## config.mk

```make
export PLATFORM = ihp-sg13g2
export DESIGN_NAME = mig_tt_sweeper_flat
export DESIGN_NICKNAME = d
export VERILOG_FILES = /design/src/rtl/mig_tt_sweeper_if.sv /design/src/rtl/mig_tt_sweeper.sv /design/src/flat_wrapper.sv
export SDC_FILE = /design/constraint.sdc
export NUM_CORES = 1
export LEC_CHECK = 0
export BUFFER_PORTS_ARGS = -buffer_cell sg13g2_buf_2
export CAP_MARGIN = 25
export CORE_MARGIN = 20
export CORE_UTILIZATION = 30
export CTS_CLUSTER_DIAMETER = 80
export CTS_CLUSTER_SIZE = 8
export DETAILED_ROUTE_END_ITERATION = 8
export PLACE_DENSITY_LB_ADDON = 0.15
export SLEW_MARGIN = 0
export SYNTH_ARGS = -nofsm -noshare
export SYNTH_HDL_FRONTEND = slang
export SYNTH_SLANG_ARGS = --single-unit
```

## constraint.sdc

```tcl
create_clock -name clk -period 1.35 [get_ports clk]
set_clock_uncertainty 0.05 [all_clocks]
set_input_delay 0.2025 -clock clk [delete_from_list [all_inputs] [get_ports clk]]
set_output_delay 0.2025 -clock clk [all_outputs]
set_load 0.05 [all_outputs]
```

## src/rtl/mig_tt_sweeper_if.sv

```systemverilog
// Handshake and FUT-drive bundle for the truth-table sweeper.
// The slave modport is the sweeper itself; master is whoever starts sweeps,
// supplies the FUT output and consumes the result.
interface mig_tt_sweeper_if #(
    parameter int unsigned NVARS = 7
);
    logic                    start;
    logic [2**NVARS-1:0]     exp_tt;
    logic                    busy;
    logic [NVARS-1:0]        x_out;
    logic                    f_in;
    logic                    tt_valid;
    logic                    tt_ready;
    logic [2**NVARS-1:0]     tt_data;
    logic [NVARS:0]          ones;
    logic                    match;

    modport master (
        output start, exp_tt, f_in, tt_ready,
        input  busy, x_out, tt_valid, tt_data, ones, match
    );

    modport slave (
        input  start, exp_tt, f_in, tt_ready,
        output busy, x_out, tt_valid, tt_data, ones, match
    );
endinterface

```

## src/rtl/mig_tt_sweeper.sv

```systemverilog
// Sequential truth-table extractor: walks all 2^NVARS minterms through an
// attached function under test, collects the output into a table, counts its
// ones and compares it with an expected table captured at start.
module mig_tt_sweeper #(
    parameter int unsigned LATENCY = 0,
    parameter int unsigned NVARS   = 7
) (
    input logic              clk,
    input logic              rst,
    mig_tt_sweeper_if.slave  bus
);
    localparam int unsigned TW = 2**NVARS;
    localparam logic [NVARS-1:0] LastIdx = '1;

    typedef enum logic [1:0] {StIdle, StSweep, StDrain, StDone} state_e;

    state_e            state_q, state_d;
    logic [NVARS-1:0]  x_out_q, x_out_d;
    logic [TW-1:0]     tt_data_q, tt_data_d;
    logic [TW-1:0]     exp_q, exp_d;
    logic [NVARS:0]    ones_q, ones_d;

    // Sample strobe and table index, aligned to the FUT's pipeline depth
    logic              samp_valid;
    logic [NVARS-1:0]  samp_idx;

    generate
        if (LATENCY == 0) begin : g_comb_fut
            assign samp_valid = (state_q == StSweep);
            assign samp_idx   = x_out_q;
        end else begin : g_pipe_fut
            logic [LATENCY-1:0]            pv_q;
            logic [LATENCY-1:0][NVARS-1:0] pi_q;

            // Shift the driven index along with a valid bit to match FUT latency
            always_ff @(posedge clk) begin
                if (rst) begin
                    pv_q <= '0;
                    pi_q <= '0;
                end else begin
                    pv_q[0] <= (state_q == StSweep);
                    pi_q[0] <= x_out_q;
                    for (int unsigned i = 1; i < LATENCY; i++) begin
                        pv_q[i] <= pv_q[i-1];
                        pi_q[i] <= pi_q[i-1];
                    end
                end
            end

            assign samp_valid = pv_q[LATENCY-1];
            assign samp_idx   = pi_q[LATENCY-1];
        end
    endgenerate

    // State and datapath registers
    always_ff @(posedge clk) begin
        if (rst) begin
            state_q   <= StIdle;
            x_out_q   <= '0;
            tt_data_q <= '0;
            exp_q     <= '0;
            ones_q    <= '0;
        end else begin
            state_q   <= state_d;
            x_out_q   <= x_out_d;
            tt_data_q <= tt_data_d;
            exp_q     <= exp_d;
            ones_q    <= ones_d;
        end
    end

    // Next-state: sweep sequencing, handshake and sample capture
    always_comb begin
        state_d   = state_q;
        x_out_d   = x_out_q;
        tt_data_d = tt_data_q;
        exp_d     = exp_q;
        ones_d    = ones_q;

        unique case (state_q)
            StIdle: begin
                if (bus.start) begin
                    state_d   = StSweep;
                    exp_d     = bus.exp_tt;
                    tt_data_d = '0;
                    ones_d    = '0;
                    x_out_d   = '0;
                end
            end
            StSweep: begin
                // x_out parks on the last index through drain and done
                if (x_out_q == LastIdx) begin
                    state_d = (LATENCY == 0) ? StDone : StDrain;
                end else begin
                    x_out_d = x_out_q + 1'b1;
                end
            end
            StDrain: begin
                if (samp_valid && (samp_idx == LastIdx)) begin
                    state_d = StDone;
                end
            end
            StDone: begin
                if (bus.tt_ready) begin
                    state_d = StIdle;
                    x_out_d = '0;
                end
            end
            default: state_d = StIdle;
        endcase

        if (samp_valid) begin
            tt_data_d[samp_idx] = bus.f_in;
            ones_d              = ones_q + (NVARS+1)'(bus.f_in);
        end
    end

    assign bus.busy     = (state_q == StSweep) || (state_q == StDrain);
    assign bus.tt_valid = (state_q == StDone);
    assign bus.x_out    = x_out_q;
    assign bus.tt_data  = tt_data_q;
    assign bus.ones     = ones_q;
    // Gated by valid so the idle/reset value is 0 even though both tables are 0
    assign bus.match    = (state_q == StDone) && (tt_data_q == exp_q);
endmodule
```

## src/flat_wrapper.sv

```systemverilog
// flat-port wrapper written by rule: the top's interface ports become plain ports
module mig_tt_sweeper_flat 
#(
    parameter int unsigned LATENCY = 0,
    parameter int unsigned NVARS   = 7
)
  (clk, rst, bus_start, bus_exp_tt, bus_f_in, bus_tt_ready, bus_busy, bus_x_out, bus_tt_valid, bus_tt_data, bus_ones, bus_match);
  mig_tt_sweeper_if #(.NVARS(NVARS)) bus_i ();
  input logic clk;
  input logic rst;
  input wire logic [$bits(bus_i.start)-1:0] bus_start;
  input wire logic [$bits(bus_i.exp_tt)-1:0] bus_exp_tt;
  input wire logic [$bits(bus_i.f_in)-1:0] bus_f_in;
  input wire logic [$bits(bus_i.tt_ready)-1:0] bus_tt_ready;
  output wire logic [$bits(bus_i.busy)-1:0] bus_busy;
  output wire logic [$bits(bus_i.x_out)-1:0] bus_x_out;
  output wire logic [$bits(bus_i.tt_valid)-1:0] bus_tt_valid;
  output wire logic [$bits(bus_i.tt_data)-1:0] bus_tt_data;
  output wire logic [$bits(bus_i.ones)-1:0] bus_ones;
  output wire logic [$bits(bus_i.match)-1:0] bus_match;
  assign bus_i.start = bus_start;
  assign bus_i.exp_tt = bus_exp_tt;
  assign bus_i.f_in = bus_f_in;
  assign bus_i.tt_ready = bus_tt_ready;
  assign bus_busy = bus_i.busy;
  assign bus_x_out = bus_i.x_out;
  assign bus_tt_valid = bus_i.tt_valid;
  assign bus_tt_data = bus_i.tt_data;
  assign bus_ones = bus_i.ones;
  assign bus_match = bus_i.match;
  mig_tt_sweeper #(.LATENCY(LATENCY), .NVARS(NVARS)) u_core (.clk(clk), .rst(rst), .bus(bus_i));
endmodule
```

==> results of run 1 <==
## cells by family after synthesis
| group | count (synthesis) |
|---|---|
| muxes | 2 |
| DFF | 273 |
| AOI/OAI and AO/OA | 285 |
| xor gates and xnor gates | 63 |
| other | 1 |
| buffers and inverters | 179 |
| and+or+nand+nor | 896 |
## metrics by stage
step	hold slack, ps	area, um^2	power, mW	setup WS (ps)	instances
floorplan	233	28600	12.1	-35.3	1971
global placement	254	35000	13.0	-409	2679
detailed placement	256	35000	13.0	-359	2682
CTS	0.115	38000	21.5	-585	2750
global route	0.623	39200	22.1	-616	2782
finish	44.4	39200	21.6	-522	2782
## power by group through the flow
| stage | clock, mW | combinational (mW) | sequential, mW |
|---|---|---|---|
| after floorplan | 0 | 0.704 | 11.4 |
| after global placement | 0 | 1.59 | 11.4 |
| after detailed placement | 0 | 1.60 | 11.4 |
| after CTS | 8.46 | 1.66 | 11.3 |
| after global routing | 8.78 | 1.95 | 11.4 |
| final | 8.43 | 1.79 | 11.3 |
## per-layer routing
layer | global-route usage (%) | up-vias | routed length, um | part of all wire [%]
Metal1 | - | 7879 | - | -
Metal5 | 0 | - | 44 | 0.047
Metal2 | 25.1 | 7156 | 47700 | 51
Metal3 | 17.6 | 361 | 43300 | 46
Metal4 | 0.403 | 4 | 3300 | 3.5
## registers in the layout, indices dropped and copies added, names as in the netlist
name / cells
u_core.bus.x_out: 7
u_core.bus.ones: 8
u_core.state_q: 2
u_core.bus.tt_data: 128
u_core.exp_q: 128
## timing repair
item	CTS	global route
hold endpoints to repair	5	0
pin swaps	26	66
resized for setup	58	120
hold buffers	5	0
setup buffers	8	34
setup endpoints to repair	169	143
## final timing paths
path	startpoint	end	slack, ps	cells past startpoint
max	u_core.bus.tt_data[26]	bus_match	-520	7
min	bus_exp_tt[62]	u_core.exp_q[62]	40	3
max reg2reg	u_core.state_q[1]	u_core.bus.tt_data[12]	-10	10
min reg2reg	u_core.exp_q[62]	u_core.exp_q[62]	260	2
## layout by cell type, fill, tap and decap left out, types with 3 or more instances in the layout
| cell | synthesis | routed |
|---|---|---|
| xor2_1 | 49 | 49 |
| inv_1 | 37 | 38 |
| nand2b_1 | 54 | 48 |
| nor2_1 | 12 | 9 |
| nand2b_2 | 4 | 10 |
| a22oi_1 | 15 | 15 |
| buf_8 | 18 | 90 |
| nand2_1 | 382 | 358 |
| a21oi_1 | 234 | 222 |
| dlygate4sd3_1 | 0 | 5 |
| tiehi | 1 | 273 |
| nand2_2 | 15 | 39 |
| buf_2 | 57 | 378 |
| o21ai_1 | 5 | 5 |
| nand4_1 | 28 | 28 |
| a21oi_2 | 27 | 39 |
| buf_16 | 1 | 64 |
| nor2b_1 | 65 | 64 |
| nor3_1 | 4 | 4 |
| xnor2_1 | 14 | 14 |
| nor2_2 | 9 | 12 |
| nor3_2 | 7 | 7 |
| buf_1 | 55 | 394 |
| nor4_1 | 33 | 14 |
| buf_4 | 11 | 19 |
| a221oi_1 | 3 | 3 |
| nor4_2 | 8 | 27 |
| dfrbpq_1 | 273 | 254 |
| dfrbpq_2 | 0 | 19 |
| nand3_1 | 266 | 266 |
## layout make-up
class	instances	area, um^2
Timing Repair Buffer	897	9310
Clock inverter	3	23.6
Multi-Input combinational cell	1246	11900
Inverter	37	201
Tie cell	273	1980
Sequential cell	273	13400
Fill cell	5478	48500
Clock buffer	53	2360
## worst min-delay path: cells and delay by family
| family | cells | cell delay [ps] |
|---|---|---|
| AND/OR/NAND/NOR | 1 | 30 |
| AO/OA/AOI/OAI | 1 | 50 |
| buffers and inverters | 1 | 60 |
==> flow_metrics.env, run 1 <==
export IMPL_n_tap_cell=0
export IMPL_yosys_top_cells_count="nand2_1 (382), dfrbpq_1 (273), nand3_1 (266)"
export IMPL_drtIter0Drc=949
export IMPL_crit_chain="nand2b_2 > nand4_1 > buf_2 > nor4_2 > and4_1 > and4_2 > buf_8"
export IMPL_pin_count=279
export IMPL_nets=2907
export IMPL_placement_rows=78
export IMPL_drtPass1Iterations=4
export IMPL_cts_buffers=46
export IMPL_p_comb_share_pct=8.3
export IMPL_drive_gt1_share_pct=25.5
export IMPL_dieArea_um2=114000
export IMPL_maxCapViolCount=0
export IMPL_synth_seq_area_share_pct=50.2
export IMPL_worst_slew_pin_slew_ps=322
export IMPL_drv_fanout=0
export IMPL_initial_utilization_pct=30.3
export IMPL_critPathBufInv=2
export IMPL_cts_sinks=273
export IMPL_grtUsageTotal_pct=10.6
export IMPL_p_sw_mw=3.92
export IMPL_synth_avg_cell_area_um2=15.7
export IMPL_cts_root_buf="buf_16"
export IMPL_drt_wirelength_per_cell_um=33.9
export IMPL_setup_viol=2
export IMPL_yosysTopAreaCellShare_pct=50.2
export IMPL_diodes=0
export IMPL_synth_xor_area_share_pct=3.43
export IMPL_status="finished, violations left"
export IMPL_finalCritPeriodShare_pct=139
export IMPL_synth_area_leader_cell="dfrbpq_1"
export IMPL_syn_inst=1699
export IMPL_crit_path_start_kind="flop"
export IMPL_vias_per_cell=5.54
export IMPL_leakage_nw=3260
export IMPL_area_growth_pct=47.2
export IMPL_violations="negative setup slack"
export IMPL_p_int_mw=17.6
export IMPL_place_congestion=0.540
export IMPL_slowest_delay_ps=250
export IMPL_worst_ep_arrival_time_ps=1620
export IMPL_path_clk_slew_ps=30
export IMPL_critPathMaxFanout=3
export IMPL_final_core_util_pct=44.7
export IMPL_route_detailed_drc=0
export IMPL_vias=15400
export IMPL_path_class="reg2out"
export IMPL_cts_tree="done"
export IMPL_clkPwrFrac_pct=39.1
export IMPL_h_tree_depth=3
export IMPL_fp_dieW_um=338
export IMPL_swShare_pct=18.2
export IMPL_tns_ps=-533
export IMPL_grt_pass1_wl_um=131000
export IMPL_drv_slew=0
export IMPL_peakVddDrop_mv=12.8
export IMPL_synthMuxAreaShare_pct=0.136
export IMPL_finalWorstSetupSlack_ps=-522
export IMPL_grt_antenna_before_repair=0
export IMPL_worst_ep_required_time_ps=1100
export IMPL_synth_area_leaders="dfrbpq_1 (50%), nand2_1 (10%), nand3_1 (9.1%)"
export IMPL_min_period_ps=1870
export IMPL_worst_hold_path_type="in2reg"
export IMPL_cpMaxStageDelayCell="nand4_1"
export IMPL_ys_ff_latch=273
export IMPL_rsz0062_at_grt="yes"
export IMPL_crit_path_end_kind="output port"
export IMPL_synth_compound_area_share_pct=10.4
export IMPL_postRouteAntennaNets=0
export IMPL_yosysWarnings=1
export IMPL_core_area_um2=87700
export IMPL_port_buffers=278
export IMPL_slew_headroom_pct=87.2
export IMPL_yosys_area_share_simple_pct=29.2
export IMPL_hold_viol_final=0
export IMPL_seq_power_share_pct=52.6
export IMPL_power_density_nw_per_um2=550
export IMPL_drt_wl_total_um=94300
export IMPL_ys_flop_type="dfrbpq_1"
export IMPL_grt_ovfl_total=0
export IMPL_ys_types=35
export IMPL_die_h_um=338
export IMPL_synth_area_um2=26600
export IMPL_grt_pass1_vias=15700
export IMPL_synth_comb_area_leader="simple AND/OR/NAND/NOR gates"
export IMPL_crit_family="simple AND/OR/NAND/NOR gates"
export IMPL_max_freq_ghz=0.534
export IMPL_grt_max_degree=9
export IMPL_yosys_cell_count_top_type="nand2_1"
export IMPL_dpl_hpwl_um=79500
export IMPL_clockBufferDepth=3
export IMPL_clock_latency_ps=280
No activity file was read; power rests on OpenSTA's default activity.
==> run 2, diff against run 1 <==
- clock period: 1.35 -> 1.96 ns (I/O delays scaled with it)
==> flow_metrics.env, run 2 (same netlist as run 1, synthesis figures left out) <==
export IMPL_dieArea_um2=114000
export IMPL_final_common_cell="nand2_1"
export IMPL_cts_hold_buf=0
export IMPL_drtPass1Iterations=5
export IMPL_h_tree_depth=3
export IMPL_crit_chain="inv_1 > a221oi_1 > nand4_1 > nor4_2 > and4_2 > buf_8"
export IMPL_post_place_cells=2387
export IMPL_min_period_ps=2000
export IMPL_critPathMaxFanout=4
export IMPL_port_buffers=278
export IMPL_diodes=0
export IMPL_fin_area_um2=34300
export IMPL_mostFrequentLayoutCells="nand2_1 (382), buf_2 (303), tiehi (273), dfrbpq_1 (267), nand3_1 (266)"
export IMPL_final_core_util_pct=39.1
export IMPL_finalNonFillerCells=2446
export IMPL_worst_hold_path_type="in2reg"
export IMPL_cts_sinks=273
export IMPL_violations="negative setup slack"
export IMPL_slew_headroom_pct=80.6
export IMPL_cpMaxStageDelayCell="a221oi_1"
export IMPL_placed_area_um2=31800
export IMPL_grt_pass1_vias=14500
export IMPL_route_detailed_drc=0
export IMPL_path_clk_slew_ps=20
export IMPL_pin_count=279
export IMPL_crit_path_end_kind="output port"
export IMPL_critPathBufInv=2
export IMPL_placement_rows=78
export IMPL_drive_gt1_share_pct=18.8
export IMPL_clock_latency_ps=280
export IMPL_totalPowerFinal_mw=14.4
export IMPL_grtUsageTotal_pct=10.2
export IMPL_nets=2569
export IMPL_crit_path_start_kind="flop"
export IMPL_cts_buffers=46
export IMPL_vias_per_cell=5.76
export IMPL_maxCapViolCount=0
export IMPL_grt_max_degree=9
export IMPL_multi_input_area_um2=11600
export IMPL_fp_dieW_um=338
export IMPL_n_tap_cell=0
export IMPL_crit_family="simple AND/OR/NAND/NOR gates"
export IMPL_cts_tree="done"
export IMPL_die_h_um=338
export IMPL_drv_fanout=0
export IMPL_cts_root_buf="buf_16"
export IMPL_initial_utilization_pct=30.3
export IMPL_postRouteAntennaNets=0
export IMPL_peakVddDrop_mv=16.4
export IMPL_path_class="reg2out"
export IMPL_max_freq_ghz=0.501
export IMPL_power_density_nw_per_um2=419
export IMPL_seqCellArea_um2=13400
export IMPL_area_growth_pct=28.7
export IMPL_place_congestion=0.541
export IMPL_drv_slew=0
export IMPL_hold_viol_final=0
export IMPL_drtIter0Drc=689
export IMPL_leakage_nw=3470
export IMPL_slowest_delay_ps=290
export IMPL_grt_pass1_wl_um=125000
export IMPL_dpl_hpwl_um=76600
export IMPL_grt_antenna_before_repair=0
export IMPL_core_area_um2=87700
export IMPL_vias=14100
export IMPL_grt_ovfl_total=0
export IMPL_finalWorstSetupSlack_ps=-35.7
export IMPL_setup_viol=1
export IMPL_clockBufferDepth=3
export IMPL_worst_slew_pin_slew_ps=486
export IMPL_drt_wl_total_um=90800
export IMPL_finalCritPeriodShare_pct=102
export IMPL_status="finished, violations left"
export IMPL_rsz0062_at_grt="yes"
export IMPL_drt_wirelength_per_cell_um=37.1
export IMPL_worst_ep_arrival_time_ps=1650
export IMPL_fill_cells=5691
export IMPL_worst_ep_required_time_ps=1620
export IMPL_hold_slack_ps=137
-- run 2: layout make-up --
type	count	area share [%]
repair buffers	559	13.9
clock buffers	50	6.55
flip-flops and latches	273	39.1
multi-input cells	1246	33.9
clock inverters	8	0.191
inverters	37	0.588
tie cells	273	5.78
-- run 2: per-stage QoR --
step	TNS (ps)	setup slack (ps)
finish	-35.7	-35.7
CTS	-82.9	-82.9
global route	-143	-143
detailed placement	0	63.9
floorplan	0	419
global placement	0	75.6
-- run 2: worst min-delay path, delay by kind of cell --
family                 cells  cell delay [ps]
AND/OR/NAND/NOR            1               30
buffers and inverters      1               60
AO/OA/AOI/OAI              1               40
-- run 2: final timing paths --
| check | from | end | slack (ps) | cells after the start |
|---|---|---|---|---|
| worst max-delay path | u_core.bus.tt_data[120] | bus_match | -40 | 6 |
| worst min-delay path | bus_exp_tt[69] | u_core.exp_q[69] | 140 | 3 |
| worst max register to register | u_core.state_q[1] | u_core.bus.tt_data[103] | 140 | 9 |
| worst min register to register | u_core.exp_q[15] | u_core.exp_q[15] | 250 | 2 |
-- run 2: what timing repair did --
action | CTS | global route
endpoints found under the setup margin | 1 | 3
pin swaps | 16 | 17
gates cloned | 0 | 0
setup buffers | 2 | 0
resized for setup | 15 | 7
-- run 2: layer usage --
metal / track usage [%] / wire length (um) / part of all wire (%)
Metal2: 23.5 / 44800 / 49
Metal3: 17.7 / 43300 / 48
Metal4: 0.194 / 2490 / 2.7
Metal5: 0.0392 / 133 / 0.15
-- run 2: power by group --
part	switching, mW	total [mW]	internal, mW
combinational	0.603	0.926	0.322
clock	1.90	5.61	3.70
sequential	0.0926	7.83	7.74
total	2.60	14.4	11.8
==> run 3, diff against run 2 <==
- GPL_TIMING_DRIVEN: default -> 0
==> flow_metrics.env, run 3 (same netlist as run 1, synthesis figures left out) <==
export IMPL_path_class="reg2out"
export IMPL_clock_latency_ps=280
export IMPL_leakage_nw=3450
export IMPL_status="finished, violations left"
export IMPL_hold_slack_ps=134
export IMPL_route_detailed_drc=0
export IMPL_crit_path_start_kind="flop"
export IMPL_drt_wirelength_per_cell_um=42.1
export IMPL_placed_area_um2=32100
export IMPL_power_density_nw_per_um2=420
export IMPL_fp_dieW_um=338
export IMPL_drive_gt1_share_pct=22.3
export IMPL_peakVddDrop_mv=12.7
export IMPL_crit_path_end_kind="output port"
export IMPL_grt_pass1_wl_um=137000
export IMPL_cts_tree="done"
export IMPL_nets=2584
export IMPL_critPathMaxFanout=3
export IMPL_path_clk_slew_ps=30
export IMPL_grt_antenna_before_repair=0
export IMPL_grt_max_degree=11
export IMPL_initial_utilization_pct=30.3
export IMPL_totalPowerFinal_mw=14.7
export IMPL_slew_headroom_pct=82.6
export IMPL_grt_pass1_vias=14800
export IMPL_cts_hold_buf=0
export IMPL_area_growth_pct=31.6
export IMPL_crit_start="u_core.bus.tt_data[105]"
export IMPL_pin_count=279
export IMPL_place_ws_ps=-429
export IMPL_worst_slew_pin_slew_ps=436
export IMPL_h_tree_depth=3
export IMPL_mostFrequentLayoutCells="nand2_1 (381), buf_2 (358), tiehi (273), dfrbpq_1 (269), nand3_1 (266)"
export IMPL_drv_fanout=0
export IMPL_max_freq_ghz=0.450
export IMPL_place_congestion=0.537
export IMPL_grt_ovfl_total=0
export IMPL_setup_viol=1
export IMPL_finalWorstSetupSlack_ps=-260
export IMPL_rsz0062_at_grt="yes"
export IMPL_placement_rows=78
export IMPL_cts_sinks=273
export IMPL_drv_slew=0
export IMPL_violations="negative setup slack"
export IMPL_hp_start="bus_exp_tt[121]"
export IMPL_diodes=0
export IMPL_cts_root_buf="buf_16"
export IMPL_drt_wl_total_um=103000
export IMPL_hold_viol_final=0
export IMPL_min_period_ps=2220
export IMPL_worst_hold_path_type="in2reg"
export IMPL_postRouteAntennaNets=0
export IMPL_worst_ep_required_time_ps=1620
export IMPL_worst_ep_arrival_time_ps=1880
export IMPL_dieArea_um2=114000
export IMPL_clockBufferDepth=3
export IMPL_final_common_cell="nand2_1"
export IMPL_dpl_hpwl_um=86300
export IMPL_r2r_start="u_core.state_q[1]"
export IMPL_port_buffers=276
export IMPL_vias=14800
export IMPL_drtPass1Iterations=5
export IMPL_maxCapViolCount=0
export IMPL_die_h_um=338
export IMPL_vias_per_cell=6.02
export IMPL_drtIter0Drc=1032
export IMPL_grtUsageTotal_pct=11.6
export IMPL_finalCritPeriodShare_pct=113
export IMPL_n_tap_cell=0
export IMPL_fin_area_um2=35000
export IMPL_core_area_um2=87700
export IMPL_cts_buffers=47
-- run 3: changes by cell type in the layout (fill, tap and decap cells not counted), sizes merged --
cell / change
buf: +17
inv: -3
-- run 3: worst paths after layout --
check / to / slack, ps / cells past startpoint
worst max-delay path: bus_match / -260 / 6
worst min-delay path: u_core.exp_q[121] / 130 / 3
worst max register to register: u_core.bus.tt_data[28] / 80 / 12
worst min register to register: u_core.exp_q[108] / 250 / 2
-- run 3: worst max-delay path: stages, from the launching register on --
cell	delay [ps]
dfrbpq_1	250
xor2_1	210
nor4_2	280
nand4_1	290
nor4_2	170
and4_2	280
buf_8	120
-- run 3: report_power, final --
part | switching [mW] | total, mW | internal [mW]
sequential | 0.101 | 7.84 | 7.74
combinational | 0.661 | 0.996 | 0.335
clock | 1.97 | 5.88 | 3.91
-- run 3: layer usage --
metal	part of all wire [%]	track usage [%]	wire [um]	up-vias
Metal1	-	-	-	7242
Metal4	5.7	1.00	5870	11
Metal3	47	19.8	49100	533
Metal2	47	26.2	48400	7026
Metal5	0.087	0	90	-
-- run 3: through the flow --
| step | TNS [ps] | utilization, % | instances |
|---|---|---|---|
| after global placement | -196 | 35.4 | 2247 |
| after floorplan | 0 | - | 1971 |
| after global routing | -311 | 39.9 | 2460 |
| after detailed placement | -40010 | 36.6 | 2381 |
| after CTS | -279 | 39.7 | 2452 |
| final | -260 | 39.9 | 2460 |
-- run 3: final cells by class --
class,instances,area [um^2]
plain buffers,142,1560
clock buffers,53,2380
clock inverters,5,39.9
fillers,5663,52700
inverters,37,201
multi-input cells,1246,11600
flip-flops and latches,273,13400
tie cells,273,1980
repair buffers,431,3900
-- run 3: what timing repair did --
item,in CTS,in global routing
hold endpoints to repair,0,0
pin swaps,13,15
gates resized for setup,40,26
setup endpoints to repair,198,203
setup buffers,13,7
